$ cat src/rtl/iram_loader.sv
// Monitor-side IRAM loader: assembles byte streams into IRAM word writes, streams words
// back out as bytes over the shared read port, and launches the fetch stage.
module iram_loader #(
   parameter int IWIDTH = 12
) (
   input  logic              clk,
   input  logic              rst_n,
   input  logic              cmd_valid,
   output logic              cmd_ready,
   input  logic [1:0]        cmd_op,
   input  logic [IWIDTH-1:0] cmd_adr,
   input  logic [IWIDTH:0]   cmd_len,
   input  logic [29:0]       cmd_start_adr,
   input  logic              rx_valid,
   input  logic [7:0]        rx_data,
   output logic              rx_ready,
   output logic              tx_valid,
   output logic [7:0]        tx_data,
   input  logic              tx_ready,
   output logic [IWIDTH-1:0] i_ram_wadr,
   output logic [31:0]       i_ram_wdata,
   output logic              i_ram_wen,
   output logic [IWIDTH-1:0] i_ram_radr,
   input  logic [31:0]       i_ram_rdata,
   output logic              i_read_sel,
   output logic              cpu_start,
   output logic [29:0]       start_adr,
   output logic              busy
);

   typedef enum logic [2:0] {
      IDLE, WR_BYTE, WR_COMMIT, RD_ADDR, RD_WAIT, RD_SEND, START
   } state_t;

   localparam logic [IWIDTH-1:0] ADR_ONE = 1;
   localparam logic [IWIDTH:0]   CNT_ONE = 1;
   localparam logic [IWIDTH:0]   CNT_ZERO = '0;

   state_t            state;
   logic [IWIDTH-1:0] adr;
   logic [IWIDTH:0]   cnt;
   logic [1:0]        bsel;
   logic [31:0]       wbuf;
   logic [31:0]       rbuf;
   logic [29:0]       sadr;

   always_ff @(posedge clk or negedge rst_n) begin
      if (!rst_n) begin
         state     <= IDLE;
         adr       <= '0;
         cnt       <= '0;
         bsel      <= '0;
         wbuf      <= '0;
         rbuf      <= '0;
         sadr      <= '0;
         start_adr <= '0;
      end else begin
         case (state)
            IDLE: begin
               if (cmd_valid) begin
                  adr  <= cmd_adr;
                  cnt  <= cmd_len;
                  bsel <= 2'd0;
                  sadr <= cmd_start_adr;
                  case (cmd_op)
                     2'b00:   if (cmd_len != CNT_ZERO) state <= WR_BYTE;
                     2'b01:   if (cmd_len != CNT_ZERO) state <= RD_ADDR;
                     2'b10:   state <= START;
                     default: state <= IDLE;
                  endcase
               end
            end
            WR_BYTE: begin
               if (rx_valid) begin
                  wbuf[{bsel, 3'b000} +: 8] <= rx_data;
                  bsel <= bsel + 2'd1;
                  if (bsel == 2'd3) state <= WR_COMMIT;
               end
            end
            WR_COMMIT: begin
               adr  <= adr + ADR_ONE;
               bsel <= 2'd0;
               if (cnt != CNT_ZERO) cnt <= cnt - CNT_ONE;
               state <= (cnt <= CNT_ONE) ? IDLE : WR_BYTE;
            end
            RD_ADDR: state <= RD_WAIT;
            RD_WAIT: begin
               rbuf  <= i_ram_rdata;
               bsel  <= 2'd0;
               state <= RD_SEND;
            end
            RD_SEND: begin
               if (tx_ready) begin
                  bsel <= bsel + 2'd1;
                  if (bsel == 2'd3) begin
                     adr <= adr + ADR_ONE;
                     if (cnt != CNT_ZERO) cnt <= cnt - CNT_ONE;
                     state <= (cnt <= CNT_ONE) ? IDLE : RD_ADDR;
                  end
               end
            end
            START: begin
               start_adr <= sadr;
               state     <= IDLE;
            end
            default: state <= IDLE;
         endcase
      end
   end

   // Every output is a decode of registered state, so no input reaches an output combinationally.
   assign cmd_ready   = (state == IDLE);
   assign busy        = (state != IDLE);
   assign rx_ready    = (state == WR_BYTE);
   assign i_ram_wen   = (state == WR_COMMIT);
   assign i_ram_wadr  = adr;
   assign i_ram_wdata = wbuf;
   assign i_ram_radr  = adr;
   assign i_read_sel  = (state == RD_ADDR) || (state == RD_WAIT) || (state == RD_SEND);
   assign tx_valid    = (state == RD_SEND);
   assign tx_data     = rbuf[{bsel, 3'b000} +: 8];
   assign cpu_start   = (state == START);

endmodule

$ cat config.mk
export PLATFORM = ihp-sg13g2
export DESIGN_NAME = iram_loader
export DESIGN_NICKNAME = d
export VERILOG_FILES = /design/src/rtl/iram_loader.sv
export SDC_FILE = /design/constraint.sdc
export NUM_CORES = 1
export LEC_CHECK = 0
export ABC_AREA = 1
export ABC_CLOCK_PERIOD_IN_PS = 2400
export BUFFER_PORTS_ARGS = -buffer_cell sg13g2_buf_2
export CORE_UTILIZATION = 57
export DETAILED_ROUTE_END_ITERATION = 10
export PLACE_DENSITY = 0.87
export SYNTH_ARGS = -nofsm -noshare
export SYNTH_HDL_FRONTEND = slang
export SYNTH_SLANG_ARGS = --single-unit
export TNS_END_PERCENT = 50
$ cat constraint.sdc
create_clock -name clk -period 2.4 [get_ports clk]
set_clock_uncertainty 0.05 [all_clocks]
set_input_delay 0.24 -clock clk [delete_from_list [all_inputs] [get_ports clk]]
set_output_delay 0.24 -clock clk [all_outputs]
set_load 0.02 [all_outputs]
$ cat ihp-sg13g2_excerpts/config.mk
# From ihp-sg13g2/config.mk (excerpt)
# A value set with ?= is a default, which the design's own settings replace.
export DONT_USE_CELLS += \
sg13g2_lgcp_1 \
sg13g2_sighold \
sg13g2_slgcp_1 \
sg13g2_dfrbp_2
export IO_PLACER_V ?= Metal2
export IO_PLACER_H ?= Metal3
export MIN_ROUTING_LAYER    ?= Metal2
export MAX_ROUTING_LAYER    ?= Metal5
$ cat ihp-sg13g2_excerpts/tech.lef
# From ihp-sg13g2/lef/sg13g2_tech.lef (excerpt)
LAYER Metal2
  TYPE ROUTING ;
  DIRECTION VERTICAL ;
  PITCH 0.48 ;
  WIDTH 0.20 ;
END Metal2
LAYER Metal3
  TYPE ROUTING ;
  DIRECTION HORIZONTAL ;
  PITCH 0.42 ;
  WIDTH 0.20 ;
END Metal3
LAYER Metal4
  TYPE ROUTING ;
  DIRECTION VERTICAL ;
  PITCH 0.48 ;
  WIDTH 0.20 ;
END Metal4
LAYER Metal5
  TYPE ROUTING ;
  DIRECTION HORIZONTAL ;
  PITCH 0.42 ;
  WIDTH 0.20 ;
END Metal5
# From ihp-sg13g2/lef/sg13g2_stdcell.lef (excerpt)
SITE CoreSite
  CLASS CORE ;
  SIZE 0.48 BY 3.78 ;
END CoreSite
$ cat ihp-sg13g2_excerpts/setRC.tcl
# From ihp-sg13g2/setRC.tcl (excerpt)
# Resistance in kohm and capacitance in pF, per um of wire. Final timing uses extracted values instead.
set_layer_rc -layer Metal2 -resistance 2.53519E-03 -capacitance 1.69121E-04
set_layer_rc -layer Metal3 -resistance 1.54329E-03 -capacitance 1.82832E-04
set_layer_rc -layer Metal4 -resistance 6.31424E-04 -capacitance 1.66454E-04
set_layer_rc -layer Metal5 -resistance 6.84051E-04 -capacitance 8.57431E-05
set_wire_rc -signal -resistance 2.07259E-03 -capacitance 1.73072E-04
set_wire_rc -clock -resistance 2.48603E-03 -capacitance 1.44812E-04
$ cat ihp-sg13g2_excerpts/cells.lib
/* Excerpt of the cell library that the flow read, with its values unchanged. It holds, for a
   selection of cell families, the type with the most instances after synthesis (run 1). It also
   covers part of the worst setup path after synthesis (run 1). Delay tables are given for some arcs
   of that path, cut to the rows and columns near its slews and loads. Everything else is left out.
   */
/* ihp-sg13g2/lib/sg13g2_stdcell_typ_1p20V_25C.lib */
library (sg13g2_stdcell_typ_1p20V_25C) {
  delay_model : table_lookup;
  capacitive_load_unit (1,pf);
  leakage_power_unit : "1pW";
  time_unit : "1ns";
  voltage_unit : "1V";
  nom_temperature : 25;
  nom_voltage : 1.2;
  operating_conditions (sg13g2_stdcell_typ_1p20V_25C) {
    process : 1;
    temperature : 25;
    voltage : 1.2;
  }
  lu_table_template (TIMING_DELAY_7x7ds1) {
    variable_1 : input_net_transition;
    variable_2 : total_output_net_capacitance;
  }
  cell (sg13g2_a21oi_2) {
    area : 14.5152;
    pin (Y) {
      direction : "output";
      function : "!((A1*A2)+B1)";
      timing () {
        related_pin : "A1";
        timing_sense : negative_unate;
        timing_type : combinational;
        cell_rise (TIMING_DELAY_7x7ds1) {
          index_1 ("0.0186, 0.0966, 0.174, 0.3294");
          index_2 ("0.001, 0.0468");
          values ( \
            "0.0426892, 0.17852", \
            "0.0672979, 0.210893", \
            "0.0802396, 0.238021", \
            "0.0951889, 0.285704" \
          );
        }
      }
    }
    pin (A1) {
      direction : "input";
      capacitance : 0.00581304;
    }
    pin (A2) {
      direction : "input";
      capacitance : 0.00608028;
    }
    pin (B1) {
      direction : "input";
      capacitance : 0.00564011;
    }
  }
  cell (sg13g2_buf_8) {
    area : 23.5872;
    pin (X) {
      direction : "output";
      function : "A";
      timing () {
        related_pin : "A";
        timing_sense : positive_unate;
        timing_type : combinational;
        cell_fall (TIMING_DELAY_7x7ds1) {
          index_1 ("0.0186, 0.0966");
          index_2 ("0.001, 0.1872, 0.312");
          values ( \
            "0.0630408, 0.128584, 0.164302", \
            "0.100198, 0.166951, 0.202729" \
          );
        }
      }
    }
    pin (A) {
      direction : "input";
      capacitance : 0.00856578;
    }
  }
  cell (sg13g2_dfrbpq_1) {
    area : 48.9888;
    cell_leakage_power : 510.516;
    pin (Q) {
      direction : "output";
      function : "IQ";
    }
    pin (CLK) {
      direction : "input";
      capacitance : 0.00276968;
    }
    pin (D) {
      direction : "input";
      capacitance : 0.00141962;
    }
    pin (RESET_B) {
      direction : "input";
      capacitance : 0.00508666;
    }
    ff (IQ,IQN) {
      clear : "RESET_B'";
      clocked_on : "CLK";
      next_state : "D";
    }
  }
  cell (sg13g2_inv_4) {
    area : 10.8864;
    pin (Y) {
      direction : "output";
      function : "!(A)";
      timing () {
        related_pin : "A";
        timing_sense : negative_unate;
        timing_type : combinational;
        cell_rise (TIMING_DELAY_7x7ds1) {
          index_1 ("0.0186, 0.0966");
          index_2 ("0.001, 0.0936, 0.156");
          values ( \
            "0.01671, 0.0844096, 0.127816", \
            "0.031066, 0.126824, 0.17191" \
          );
        }
      }
    }
    pin (A) {
      direction : "input";
      capacitance : 0.0112211;
    }
  }
  cell (sg13g2_nand2_1) {
    area : 7.2576;
    cell_leakage_power : 81.2456;
    pin (Y) {
      direction : "output";
      function : "!(A*B)";
      timing () {
        related_pin : "A";
        timing_sense : negative_unate;
        timing_type : combinational;
        cell_fall (TIMING_DELAY_7x7ds1) {
          index_1 ("0.0186, 0.0966");
          index_2 ("0.001, 0.0234, 0.039");
          values ( \
            "0.0301493, 0.124142, 0.187883", \
            "0.0529312, 0.165599, 0.230177" \
          );
        }
      }
    }
    pin (A) {
      direction : "input";
      capacitance : 0.00288593;
    }
    pin (B) {
      direction : "input";
      capacitance : 0.00297812;
    }
  }
  cell (sg13g2_o21ai_1) {
    area : 9.072;
    cell_leakage_power : 126.64;
    pin (Y) {
      direction : "output";
      function : "!((A1+A2)*B1)";
      timing () {
        related_pin : "A2";
        timing_sense : negative_unate;
        timing_type : combinational;
        cell_rise (TIMING_DELAY_7x7ds1) {
          index_1 ("0.0186, 0.0966");
          index_2 ("0.001, 0.0234, 0.039");
          values ( \
            "0.0584838, 0.216364, 0.323736", \
            "0.0878974, 0.251992, 0.359716" \
          );
        }
      }
    }
    pin (A1) {
      direction : "input";
      capacitance : 0.00337155;
    }
    pin (A2) {
      direction : "input";
      capacitance : 0.0033406;
    }
    pin (B1) {
      direction : "input";
      capacitance : 0.00320963;
    }
  }
}
Word-level counts from Yosys, hierarchy flattened
Index checks and enable logic that the tools add are counted.
{"block": "classes", "reduce_logical": 15, "n_addsub": 4, "n_div": 0, "magnitude_cmp": 1, "eq_ne": 16, "mul": 0, "muxes": 25, "bitwise": 0, "shifts": 3}
{"operator": "13-bit 2-to-1 mux", "n": 4}
{"operator": "13-bit one-hot mux with 3 select lines", "n": 1}
{"operator": "12-bit 2-to-1 mux", "n": 3}
{"operator": "12-bit one-hot mux with 3 select lines", "n": 1}
{"operator": "32-bit bitwise mux", "n": 1}
{"operator": "8-bit by 7-bit variable shift with 32-bit output, first input constant", "n": 1}
{"operator": "32-bit by 6-bit indexed part select with 8-bit output", "n": 1}
{"operator": "8-bit by 7-bit indexed part select with 32-bit output", "n": 1}
{"operator": "13-bit nonzero test", "n": 2}
{"operator": "3-bit 2-to-1 mux", "n": 7}
{"operator": "3-bit one-hot mux with 6 select lines", "n": 1}
{"operator": "13-bit by 1-bit less-or-equal comparator with 1-bit output, second input constant", "n": 1}
{"operator": "13-bit by 1-bit subtractor with 13-bit output, second input constant", "n": 1}
{"operator": "12-bit by 1-bit adder with 12-bit output, second input constant", "n": 1}
{"operator": "3-bit equality test, second input constant", "n": 3}
{"operator": "3-bit one-hot mux with 3 select lines", "n": 1}
{"operator": "2-bit 2-to-1 mux", "n": 4}
{"operator": "2-bit one-hot mux with 4 select lines", "n": 1}
{"operator": "4-bit AND reduction", "n": 2}
{"operator": "5-bit negator with 7-bit output", "n": 1}
{"operator": "7-bit AND reduction", "n": 1}
{"operator": "3-bit by 2-bit equality test with 1-bit output, second input constant", "n": 2}
{"operator": "2-bit by 1-bit inequality test with 1-bit output, second input constant", "n": 3}
{"operator": "3-bit inequality test, second input constant", "n": 2}
{"operator": "other kinds (13)", "n": 18}
{"block": "totals", "in_bits": 102, "mem_bits_rw": 0, "reg_bits": 154, "rom_bits": 0, "latchBits": 0, "n_memories": 0, "output_inout_bits": 101}

Logic depth before layout (Yosys ltp)
Gate-level depths: netlist (run 1).
{"block": "depth", "word_depth": 5, "depth_mapped": 13, "depth_no_buf": 12}

Worst setup path before layout (run 1)
No wires, ideal clock.
{"block": "synth_timing", "path_type": "register -> register", "from": "register state[0]", "to": "register cnt[9]", "period_less_slack_ns": 1.360, "required_time_ns": 2.228, "stages_incl_launch_ff": 11, "arrival_time_ns": 1.188, "setup_slack_ns": 1.040, "setup_ns": 0.122, "n_path_buf": 2, "path_cell_list": "dfrbpq_1 > buf_8 > nor3_2 > inv_1 > a21oi_2 > nand2_2 > inv_4 > nand2_2 > buf_8 > o21ai_1 > nand2_1"}
{"block": "synth_via", "elab_chain_cells": 3, "word_cells_on_any_way": 9, "cone_classes": "eq/ne (5); mux (1); reduce/logical (3)"}
{"element": "start: declaration", "line_no": "39", "source": "state_t state;"}
{"element": "start signal: assignment", "line_no": "84", "source": "state <= (cnt <= CNT_ONE) ? IDLE : WR_BYTE;"}
{"element": "start signal: assignment", "line_no": "98", "source": "state <= (cnt <= CNT_ONE) ? IDLE : RD_ADDR;"}
{"element": "3-bit logical NOT *"}
{"element": "named net cmd_ready", "line_no": "9", "source": "output logic cmd_ready,"}
{"element": "2-bit inequality test (no source line) or 3-bit nonzero test (tied branches)"}
{"element": "4-bit AND reduction (no source line)"}
{"element": "end signal: assignment", "line_no": "62", "source": "cnt <= cmd_len;"}
{"element": "end signal: assignment", "line_no": "83", "source": "if (cnt != CNT_ZERO) cnt <= cnt - CNT_ONE;"}
{"element": "end signal: assignment", "line_no": "97", "source": "if (cnt != CNT_ZERO) cnt <= cnt - CNT_ONE;"}
{"element": "end: declaration", "line_no": "41", "source": "logic [IWIDTH:0] cnt;"}
Mark *: on every way through the listed nets, which the timed path passes. The rest lies on a longest branch.
A chain may end at the register's enable or synchronous reset.

Worst setup path in the final report (run 1)
{"block": "layout_timing", "from": "register state[0]", "to": "register cnt[0]"}
{"block": "layout_via", "elab_chain_cells": 3, "word_cells_on_any_way": 9, "cone_classes": "eq/ne (5); mux (1); reduce/logical (3)"}
{"element": "3-bit equality test, or another cell as far along", "line_no": "58", "source": "case (state)"}
{"element": "2-bit by 1-bit inequality test with 1-bit output (no source line), or another cell as far along"}
{"element": "4-bit AND reduction (no source line)"}
Several ways; a longest one is shown, not always the timed one.

Cells and area after synthesis (run 1), for the excerpt's cell types
{"cell": "dfrbpq_1", "n": 154, "area_um2": 7544.3}
{"cell": "nand2_1", "n": 83, "area_um2": 602.4}
{"cell": "o21ai_1", "n": 67, "area_um2": 607.8}
{"cell": "buf_8", "n": 3, "area_um2": 70.8}
{"cell": "inv_4", "n": 2, "area_um2": 21.8}
{"cell": "a21oi_2", "n": 1, "area_um2": 14.5}
{"cell": "other types (22)", "n": 367, "area_um2": 3588.1}
{"cell": "all cells", "n": 677, "area_um2": 12449.7}

Slew, load and delay along the worst setup path after synthesis (run 1)
No wires, ideal clock.
{"block": "synth_path_start", "path_type": "register -> register", "launch_clock_arrival_ns": 0.0000}
{"cell": "dfrbpq_1", "pins": "CLK->Q", "edges": "rise->fall", "in_slew_ns": 0.0000, "fanout": 1, "load_cap_pF": 0.0084, "arc_delay_ns": 0.1635}
{"cell": "buf_8", "pins": "A->X", "edges": "fall->fall", "in_slew_ns": 0.0358, "fanout": 6, "load_cap_pF": 0.0234, "arc_delay_ns": 0.0791}
{"cell": "nor3_2", "pins": "A->Y", "edges": "fall->rise", "in_slew_ns": 0.0249, "fanout": 4, "load_cap_pF": 0.0290, "arc_delay_ns": 0.1970}
{"cell": "inv_1", "pins": "A->Y", "edges": "rise->fall", "in_slew_ns": 0.2156, "fanout": 5, "load_cap_pF": 0.0346, "arc_delay_ns": 0.1997}
{"cell": "a21oi_2", "pins": "A1->Y", "edges": "fall->rise", "in_slew_ns": 0.1484, "fanout": 1, "load_cap_pF": 0.0057, "arc_delay_ns": 0.0916}
{"cell": "nand2_2", "pins": "A->Y", "edges": "rise->fall", "in_slew_ns": 0.0571, "fanout": 4, "load_cap_pF": 0.0190, "arc_delay_ns": 0.0816}
{"cell": "inv_4", "pins": "A->Y", "edges": "fall->rise", "in_slew_ns": 0.0728, "fanout": 10, "load_cap_pF": 0.0348, "arc_delay_ns": 0.0585}
{"cell": "nand2_2", "pins": "B->Y", "edges": "rise->fall", "in_slew_ns": 0.0512, "fanout": 3, "load_cap_pF": 0.0224, "arc_delay_ns": 0.0926}
{"cell": "buf_8", "pins": "A->X", "edges": "fall->fall", "in_slew_ns": 0.0791, "fanout": 10, "load_cap_pF": 0.0290, "arc_delay_ns": 0.1019}
{"cell": "o21ai_1", "pins": "A2->Y", "edges": "fall->rise", "in_slew_ns": 0.0284, "fanout": 1, "load_cap_pF": 0.0029, "arc_delay_ns": 0.0758}
{"cell": "nand2_1", "pins": "A->Y", "edges": "rise->fall", "in_slew_ns": 0.0689, "fanout": 1, "load_cap_pF": 0.0014, "arc_delay_ns": 0.0469}
{"block": "synth_capture", "arrival_time_ns": 1.1882, "required_time_ns": 2.2283, "setup_slack_ns": 1.0400}

==> metrics, run 1 <==
Hold Path Depth 3; cell area power density 724 nW/um2; final wirelength 27600 um; count leader, synth dfrbpq_1; vias per cell 5.93; Area contributors post-synth dfrbpq_1 61%, mux2_1 8.3%, o21ai_1 4.9%; GR Overflow Total 0; initial antenna violation count 0; critical path capture point type register; CTS root buffer buf_8; max-fanout violation count 1; syn_area_per_cell 18.4 um2; Clock Tree Buf Depth 3; Ant. Diodes 0; Initial Util 0.588; worst path required time 2.58 ns; FF/Latch Area 7540 um2; DP Area 14400 um2; dominant synthesized flop cell dfrbpq_1; 1st-pass router iterations 4; final setup fails 0; slowest CP cell dfrbpq_1; Hold Fails Final Rpt 0; post-synthesis sequential area ratio 0.606; WL/cell 28.2 um; CTS tree built; total number of vias 5809; Final Net Count 1077; fmax 0.584 GHz; Total GRT Usage 0.107; commonest cells in the netlist 154 x dfrbpq_1, 83 x nand2_1, 67 x o21ai_1, 65 x a21oi_1, 60 x nor2_1; Synth Instances 677; die area 33400 um2; final instance area 16300 um2; max-slew violations 0; core area 21200 um2; share of layout cells above drive strength 1 0.277; Layout fillers 819; vias in the first global route 5898; Ports 203; first-pass GRT wire length 41700 um; multi-input logic area 4150 um2; antenna-violating nets left 0; Synth cell types 28; Die Wd 183 um; worst-path fanout max 8; Clock Sinks 154; H-tree depth 5; number of buffers added on ports 202; detailed placer's ending HPWL 20100 um; Post-Route Utilization 0.770; largest net degree at the start of global routing 17; Final min period 1.71 ns; RePlAce Congestion 0.554; max_slew headroom 0.828; synth warn 1; Post-Syn Area 12500 um2; largest area contributor in the netlist dfrbpq_1; top-area cell type share of the netlist area 0.606; setup_tns 0 ns; Die H 183 um; clock insertion delay at the later pin of the skew report 0.36 ns; max-cap viol count 0; Worst EP arrival 1.89 ns; worst-margin pin slew 0.431 ns; Tapcells 0; post-CTS sizing 0; DR iter-0 viols 307; failing checks max-fanout violations; Worst-path clk slew 0.03 ns; Syn Nets 779; worst min path class in2reg; Leak 0.453 uW; DRC 0; Synth-to-Final Area Change 30.9%; CP peak stage delay 0.24 ns; outcome complete, but fails checks; Final Cycle Share 0.713; Row Count 38; peak supply drop 8.37 mV; CP Launch Type register; unrepaired setup endpoints after global routing false; worst r2r path cells 13; CTS Buf Count 49; FF+latch count, synth 154; worst path cell trace inv_2, nor2_2, nand2_2, inv_4, nor2_2, buf_1, nor3_2, nand2b_2, nand2_2, buf_1, buf_1, nand2_1, o21ai_1; Crit Path Class reg2reg; Crit path top cell by count buf_1
path summary, 6_finish.rpt:
| check | startpoint | to | slack [ns] |
|---|---|---|---|
| min reg2reg | i_ram_wdata[0]$_DFFE_PN0P_ | i_ram_wdata[0]$_DFFE_PN0P_ | 0.24 |
| max in group asynchronous | rst_n | start_adr[14]$_DFFE_PN0P_ | 1.44 |
| max | state[0]$_DFFE_PN0P_ | cnt[0]$_DFFE_PN0P_ | 0.69 |
| min in group asynchronous | rst_n | i_ram_wdata[8]$_DFFE_PN0P_ | 0.08 |
| max reg2reg | state[0]$_DFFE_PN0P_ | cnt[0]$_DFFE_PN0P_ | 0.69 |
| min | cmd_start_adr[5] | sadr[5]$_DFFE_PN0P_ | 0.02 |
worst max-delay path, delay by kind of cell, from the launching register on:
family / cells / cell delay [ns]
buffers and inverters: 5 / 0.64
DFF: 1 / 0.24
AOI/OAI and AO/OA: 1 / 0.05
and+or+nand+nor: 7 / 0.60
metal layers:
| metal | wire [um] | vias up | track usage |
|---|---|---|---|
| Metal1 | - | 2981 | - |
| Metal5 | 0 | - | 0 |
| Metal4 | 721 | 0 | 0.000672 |
| Metal3 | 11400 | 124 | 0.160 |
| Metal2 | 15500 | 2704 | 0.283 |
cell usage in the layout (no fill, tap or decap):
cell type / synthesis / final
inv_4: 2 / 2
inv_1: 56 / 62
nor2b_1: 6 / 6
nand2_2: 4 / 4
nor2_1: 60 / 60
nand3_1: 11 / 11
mux2_1: 57 / 57
nand2_1: 83 / 83
buf_1: 35 / 67
nor2_2: 4 / 4
dfrbpq_1: 154 / 154
dlygate4sd3_1: 0 / 23
buf_16: 0 / 16
nand4_1: 6 / 6
xnor2_1: 2 / 2
a21oi_2: 1 / 1
nand2b_2: 1 / 1
inv_2: 2 / 2
a22oi_1: 20 / 20
nor3_2: 3 / 3
nor4_1: 3 / 3
nor3_1: 8 / 8
a21oi_1: 65 / 65
xor2_1: 1 / 1
and2_1: 1 / 1
buf_8: 3 / 33
buf_2: 10 / 205
a21o_1: 3 / 3
nand2b_1: 9 / 9
o21ai_1: 67 / 67
registers in the layout, summed over array words and instances, names as in the netlist:
| name | cells |
|---|---|
| start_adr | 30 |
| bsel | 2 |
| cnt | 13 |
| sadr | 30 |
| state | 3 |
| rbuf | 32 |
| i_ram_radr | 12 |
| i_ram_wdata | 32 |
through the flow:
| stage | hold WS [ns] | total power [uW] | setup WS, ns | cells |
|---|---|---|---|---|
| finish | 0.0169 | 11800 | 0.688 | 979 |
| global placement | 0.224 | 8750 | 0.809 | 901 |
| detailed placement | 0.232 | 8860 | 0.728 | 901 |
| floorplan | 0.215 | 7710 | 1.04 | 677 |
| CTS | 0.000481 | 11800 | 0.674 | 962 |
| global route | 0.000110 | 12300 | 0.504 | 979 |
cell type report:
cell class              instances  area share
clock buffers                  49      0.0923
clock inverters                 6     0.00200
inverters                      60      0.0209
multi-input cells             415       0.255
flip-flops and latches        154       0.463
repair buffers                295       0.167
cells by family (layout without fill, tap and decap cells):
logic type,after synthesis,count (layout),share of synthesized area
simple gates,199,199,0.129
compound gates,156,156,0.118
flops,154,154,0.606
buf+inv,108,410,0.0608
mux,57,57,0.0831
xor+xnor,3,3,0.00350
timing repair:
action / in CTS / in global routing
setup buffers: 0 / 0
endpoints found under the hold margin: 6 / 17
hold buffers: 6 / 17
power by group:
part / switching [uW] / internal (uW) / total [uW]
Sequential: 467 / 5130 / 5600
Combinational: 1950 / 1380 / 3330
Clock: 877 / 1980 / 2860
Power figures use the tool's default switching activity.
==> run 2, diff against run 1 <==
Settings changed: ABC_AREA 1 to 0, ABC_CLOCK_PERIOD_IN_PS 2400 to 1450, CORE_UTILIZATION 57 to 48, PLACE_DENSITY 0.87 to 0.78.
Clock period 2.4 ns to 1.45 ns, I/O delays scaled along.
==> run 2 against run 1 <==
Global-route usage shrank 0.37 points. The run still ends with max-fanout violations unresolved. Combinational power grew 57%. Synthesized cell count shrank 17%. Via count is essentially flat. Routed wire length grew 11%. Register-to-register slack lost 0.62 ns. Sequential power grew 65%. Clock power grew 67%. Final cell count shrank 3.0%. Core utilization shrank 7.2 points. First-iteration DRC count grew 1.3%.
==> metrics, run 2 <==
CP peak stage delay 0.27 ns (was 0.24 ns); Clock Tree Buf Depth 3 (unchanged); top-area cell type share of the netlist area 0.600 (was 0.606); worst path cell trace buf_2, mux4_1, buf_2 (was inv_2, nor2_2, nand2_2, inv_4, nor2_2, buf_1, nor3_2, nand2b_2, nand2_2, buf_1, buf_1, nand2_1, o21ai_1); unrepaired setup endpoints after global routing true (was false); Cell Int Power 14300 uW (was 8500 uW); synth warn 1 (unchanged); RePlAce Congestion 0.554 (about the same); worst min path class in2reg (unchanged); vias in the first global route 6177 (was 5898); largest area contributor in the netlist dfrbpq_1 (unchanged); PnR Total Power 19300 uW (was 11800 uW); commonest cells in the netlist 154 x dfrbpq_1, 127 x mux2_1, 45 x o21ai_1, 39 x buf_1, 23 x nand2_1 (was 154 x dfrbpq_1, 83 x nand2_1, 67 x o21ai_1, 65 x a21oi_1, 60 x nor2_1); count leader, synth dfrbpq_1 (unchanged); max-fanout violation count 1 (unchanged); core area 25600 um2 (was 21200 um2); Final Cycle Share 0.969; CTS Buf Count 49 (unchanged); pre-CTS setup slack 0.0542 ns (was 0.728 ns); most common cell after layout, fill and taps aside buf_2 (unchanged); share of layout cells above drive strength 1 0.301 (was 0.277); max-cap viol count 0 (unchanged); Initial Util 0.491 (was 0.588); first-pass GRT wire length 46300 um (was 41700 um); Seq pwr share 0.481 (was 0.475); fmax 0.712 GHz; largest net degree at the start of global routing 17 (unchanged); outcome complete, but fails checks (unchanged); number of buffers added on ports 202 (unchanged); final setup fails 0 (unchanged); slowest CP cell dfrbpq_1 (unchanged); CTS root buffer buf_8 (unchanged); Syn Nets 662 (was 779); Tapcells 0 (unchanged); Area contributors post-synth dfrbpq_1 60%, mux2_1 18%, o21ai_1 3.2% (was dfrbpq_1 61%, mux2_1 8.3%, o21ai_1 4.9%); failing checks max-fanout violations (unchanged); peak supply drop 13.3 mV (was 8.37 mV); Crit path top cell by count buf_2 (was buf_1); cell area power density 1080 nW/um2 (was 724 nW/um2); Clock Sinks 154 (unchanged); Final Net Count 1048 (was 1077); Comb power frac 0.271 (was 0.282); Ant. Diodes 0 (unchanged); syn_area_per_cell 22.4 um2 (was 18.4 um2); DR iter-0 viols 311 (was 307); critical path capture point type output pin (was register); Synth Instances 560 (was 677); post-synthesis sequential area ratio 0.600 (was 0.606); Worst EP arrival 1.21 ns (was 1.89 ns); Layout fillers 1034 (was 819); DRC 0 (unchanged); final wirelength 30500 um (was 27600 um); Row Count 42 (was 38); 1st-pass router iterations 4 (unchanged); sw frac 0.258 (was 0.279); final worst slack 0.0450 ns (was 0.688 ns); FF+latch count, synth 154 (unchanged); Crit Path Class reg2out (was reg2reg); Leak 0.671 uW (was 0.453 uW); Hold Fails Final Rpt 0 (unchanged); worst-path fanout max 8 (unchanged); Synth-to-Final Area Change 42.1% (was 30.9%); Final min period 1.40 ns; vias per cell 6.11 (was 5.93); Ports 203 (unchanged); H-tree depth 5 (unchanged); max-slew violations 0 (unchanged); Die H 197 um (was 183 um); Worst-path clk slew 0.03 ns (about the same); dominant synthesized flop cell dfrbpq_1 (unchanged); Die Wd 197 um (was 183 um); initial antenna violation count 0 (unchanged); P_sw 4970 uW (was 3290 uW); GR Overflow Total 0 (unchanged); detailed placer's ending HPWL 21000 um (was 20100 um); Synth cell types 29 (was 28); clock insertion delay at the later pin of the skew report 0.37 ns (was 0.36 ns); Total GRT Usage 0.104 (was 0.107); CP Launch Type register (unchanged); antenna-violating nets left 0 (unchanged); Final Non-Filler Cells 950 (was 979); most frequent cells in the layout 219 x buf_2, 152 x dfrbpq_1, 127 x mux2_1 (was 205 x buf_2, 154 x dfrbpq_1, 83 x nand2_1); WL/cell 32.1 um (was 28.2 um); total number of vias 5805 (was 5809); Post-Syn Area 12600 um2 (was 12500 um2); CTS tree built (unchanged); max_slew headroom 0.875 (was 0.828); worst-margin pin slew 0.314 ns (was 0.431 ns); die area 38700 um2 (was 33400 um2); worst path required time 1.25 ns (was 2.58 ns); Clk pwr share 0.248 (was 0.242); Cells after DPL 802 (was 901)
-- run 2: changes by cell type in the layout (fill, tap and decap cells not counted), moves of 8 or more --
cell           delta
mux2_1           +70
dlygate4sd3_1    +66
nand2_1          -61
nor2_1           -47
a21oi_1          -43
inv_1            -36
o21ai_1          -22
buf_2            +14
a21o_1            +8
mux4_1            +8
-- run 2: layout make-up --
type                       count  area (um2)  area share
inverter                      20         109     0.00610
clock inverter                 6        32.7     0.00183
timing repair buffer         386        4150       0.233
multi-input combinational    335        4510       0.252
sequential                   154        7550       0.423
clock buffer                  49        1500      0.0842
-- run 2: path summary, 6_finish.rpt --
check	from	end	slack (ns)	cells past startpoint
min reg2reg	i_ram_radr[9]$_DFFE_PN0P_	i_ram_radr[9]$_DFFE_PN0P_	0.26	2
max reg2reg	state[0]$_DFFE_PN0P_	sadr[7]$_DFFE_PN0P_	0.07	5
min	cmd_len[8]	cnt[8]$_DFFE_PN0P_	0.02	4
min in group asynchronous	rst_n	start_adr[21]$_DFFE_PN0P_	0.11	2
max in group asynchronous	rst_n	rbuf[27]$_DFFE_PN0P_	0.80	3
max	bsel[0]$_DFFE_PN0P_	tx_data[2]	0.05	3
-- run 2: layer usage --
metal | share of wire | routed length [um] | global-route usage | up-vias
Metal5 | 0 | 0 | 0 | -
Metal2 | 0.56 | 17000 | 0.270 | 2763
Metal3 | 0.42 | 12900 | 0.156 | 132
Metal4 | 0.020 | 604 | 0.00149 | 0
Metal1 | - | - | - | 2910
-- run 2: cell families (layout without fill, tap and decap cells) --
family / count (synthesis) / after routing / synth area share
flops: 154 / 154 / 0.600
compound gates: 97 / 97 / 0.0762
mux: 135 / 135 / 0.208
xor+xnor: 1 / 1 / 0.00116
buf+inv: 71 / 461 / 0.0414
simple gates: 102 / 102 / 0.0732
-- run 2: worst max-delay path: cells and delay by family (launching register included) --
kind / cells / cell delay [ns]
buf+inv: 2 / 0.31
mux: 1 / 0.27
flops: 1 / 0.27
-- run 2: what timing repair did --
action / in CTS / in global routing
pin swaps: 0 / 2
hold buffers: 89 / 0
gates resized for setup: 9 / 5
setup buffers: 1 / 3
endpoints found under the hold margin: 113 / 0
endpoints found under the setup margin: 6 / 26
-- run 2: power by group through the flow --
stage / clock (uW) / sequential [uW] / combinational [uW]
floorplan: 0 / 9420 / 2770
global placement: 0 / 9140 / 4800
detailed placement: 0 / 9230 / 4920
CTS: 4790 / 9220 / 5150
global route: 5000 / 9400 / 5600
finish: 4780 / 9260 / 5220
-- run 2: per-stage QoR --
stage | util | hold WS [ns] | TNS, ns | area (um2)
floorplan | - | 0.192 | 0 | 12600
global placement | 0.577 | 0.235 | 0 | 14800
detailed placement | 0.577 | 0.250 | 0 | 14800
CTS | 0.696 | 0.00663 | 0 | 17800
global route | 0.697 | 0.0205 | -0.197 | 17900
finish | 0.697 | 0.0177 | 0 | 17900
==> run 3, diff against run 2 <==
Settings changed: CORE_UTILIZATION 48 to 40, PLACE_DENSITY 0.78 to 0.67.
==> run 3 against run 2 <==
Sequential share of layout area increased by 0.28 points. Critical endpoint is now cnt[5]$_DFFE_PN0P_. Worst hold slack got worse by 0.0036 ns. The run still ends with max-fanout violations unresolved. Global-route usage decreased by 1.8 points. Design area down 0.67%. Count of clock-buffer cells in the layout unchanged.
==> metrics, run 3 (same netlist as run 2, synthesis figures left out) <==
outcome complete, but fails checks (unchanged); failing checks max-fanout violations (unchanged); core area 30700 um2 (was 25600 um2); sw frac 0.252 (was 0.258); max_slew headroom 0.896 (was 0.875); P_sw 4810 uW (was 4970 uW); Hold Path Depth 3 (was 4); most common cell after layout, fill and taps aside buf_2 (unchanged); final worst slack 0.0546 ns (was 0.0450 ns); grt peak-use layer Metal2 (unchanged); max-cap viol count 0 (unchanged); Worst-path clk slew 0.03 ns (about the same); Final Net Count 1041 (was 1048); grt Metal2 use 0.220 (was 0.270); detailed placer's ending HPWL 21400 um (was 21000 um); number of buffers added on ports 202 (unchanged); WL/cell 31.0 um (was 32.1 um); Final Cycle Share 0.962 (was 0.969); hold endpoint i_ram_radr[7]$_DFFE_PN0P_ (was cnt[8]$_DFFE_PN0P_); CP Launch Type register (unchanged); unrepaired setup endpoints after global routing true (unchanged); Clock Tree Buf Depth 3 (unchanged); largest net degree at the start of global routing 17 (unchanged); antenna-violating nets left 0 (unchanged); Ports 203 (unchanged); Total GRT Usage 0.0859 (was 0.104); clock insertion delay at the later pin of the skew report 0.36 ns (was 0.37 ns); Worst EP arrival 1.58 ns (was 1.21 ns); Clock Sinks 154 (unchanged); max-fanout violation count 1 (unchanged); worst r2r path cells 8 (was 5); total number of vias 5739 (was 5805); Hold Fails Final Rpt 0 (unchanged); Synth-to-Final Area Change 41.1% (was 42.1%); CTS root buffer buf_8 (unchanged); initial antenna violation count 0 (unchanged); worst-path fanout max 8 (unchanged); GR Overflow Total 0 (unchanged); Leak 0.986 uW (was 0.671 uW); peak supply drop 10.8 mV (was 13.3 mV); Row Count 46 (was 42); CTS tree built (unchanged); share of layout cells above drive strength 1 0.302 (was 0.301); most frequent cells in the layout 222 x buf_2, 153 x dfrbpq_1, 127 x mux2_1 (was 219 x buf_2, 152 x dfrbpq_1, 127 x mux2_1); Ant. Diodes 0 (unchanged); worst path required time 1.63 ns (was 1.25 ns); reg2reg setup slack 0.05 ns (was 0.07 ns); final setup fails 0 (unchanged); r2r startpoint state[2]$_DFFE_PN0P_ (was state[0]$_DFFE_PN0P_); Final min period 1.40 ns (about the same); 1st-pass router iterations 5 (was 4); CTS Buf Count 49 (unchanged); critical path capture point type register (was output pin); Tapcells 0 (unchanged); reg-to-reg endpoint cnt[5]$_DFFE_PN0P_ (was sadr[7]$_DFFE_PN0P_); Die Wd 212 um (was 197 um); pre-CTS setup slack 0.0461 ns (was 0.0542 ns); RePlAce Congestion 0.573 (was 0.554); DRC 0 (unchanged); final wirelength 29200 um (was 30500 um); Initial Util 0.409 (was 0.491); cell area power density 1080 nW/um2 (about the same); Die H 212 um (was 197 um); worst-margin pin slew 0.262 ns (was 0.314 ns); Comb power frac 0.271 (about the same); Layout fillers 1484 (was 1034); Clk pwr share 0.248 (about the same); DR iter-0 viols 296 (was 311); worst min path class in2reg (unchanged); die area 45000 um2 (was 38700 um2); Post-Route Utilization 0.578 (was 0.697); Cell Int Power 14300 uW (about the same); grt Metal3 use 0.132 (was 0.156); fmax 0.717 GHz (was 0.712 GHz); vias in the first global route 6201 (was 6177); Metal4 usage 0.00138 (was 0.00149); max-slew violations 0 (unchanged); vias per cell 6.09 (was 6.11); Seq pwr share 0.481 (about the same); Crit Path Class reg2reg (was reg2out); H-tree depth 5 (unchanged); first-pass GRT wire length 44600 um (was 46300 um); hold wc startpoint cmd_adr[7] (was cmd_len[8])
-- run 3: cell type report --
class	instances	area, um2	area share
sequential	154	7550	0.425
multi-input combinational	335	4520	0.255
timing repair buffer	379	4030	0.227
clock buffer	49	1500	0.0848
inverter	20	109	0.00614
clock inverter	6	32.7	0.00184
-- run 3: how the worst max path moves through the flow --
stage | slack, ns | end | cells past startpoint | from
6_report | 0.05 | cnt[5]$_DFFE_PN0P_ | 8 | state[2]$_DFFE_PN0P_
3_3_place_gp | 0.15 | i_ram_radr[0]$_DFFE_PN0P_ | 8 | state[0]$_DFFE_PN0P_
5_1_grt | -0.04 | i_ram_radr[7]$_DFFE_PN0P_ | 8 | state[2]$_DFFE_PN0P_
3_5_place_dp | 0.05 | i_ram_radr[7]$_DFFE_PN0P_ | 7 | state[2]$_DFFE_PN0P_
4_1_cts | 0.003 | tx_data[7] | 4 | bsel[0]$_DFFE_PN0P_
2_1_floorplan | 0.17 | sadr[0]$_DFFE_PN0P_ | 5 | state[0]$_DFFE_PN0P_
-- run 3: routing by layer --
layer	routed length, um	share of wire
Metal5	0	0
Metal3	12700	0.43
Metal4	1020	0.035
Metal2	15500	0.53
-- run 3: per-stage QoR --
step	hold slack [ns]	TNS (ns)	total power (uW)	cell area, um2	instances
detailed placement	0.253	0	14200	14700	800
global route	0.00612	-0.0874	19900	17700	943
finish	0.0141	0	19100	17700	943
CTS	0.00117	0	19100	17700	941
global placement	0.241	0	14000	14700	800
floorplan	0.192	0	12200	12600	560
-- run 3: timing repair --
action,CTS,global route
hold buffers,86,0
pin swaps,0,1
setup buffers,0,2
hold endpoints to repair,110,0
cloned,0,0
resized for setup,8,8
endpoints found under the setup margin,9,20
-- run 3: critical path, cell delays in order (launching register included) --
cell and delay (ns):
dfrbpq_1 0.28, nand3b_1 0.18, buf_1 0.10, o21ai_1 0.08, buf_2 0.16, buf_2 0.14
nand4_1 0.14, o21ai_1 0.06, a21oi_1 0.08
-- run 3: power groups by stage --
stage	clock network [uW]	registers, uW	logic, uW
6_report	4740	9180	5170
5_1_grt	5000	9330	5590
4_1_cts	4790	9170	5170
3_5_place_dp	0	9210	4970
3_3_place_gp	0	9130	4860
2_1_floorplan	0	9420	2770
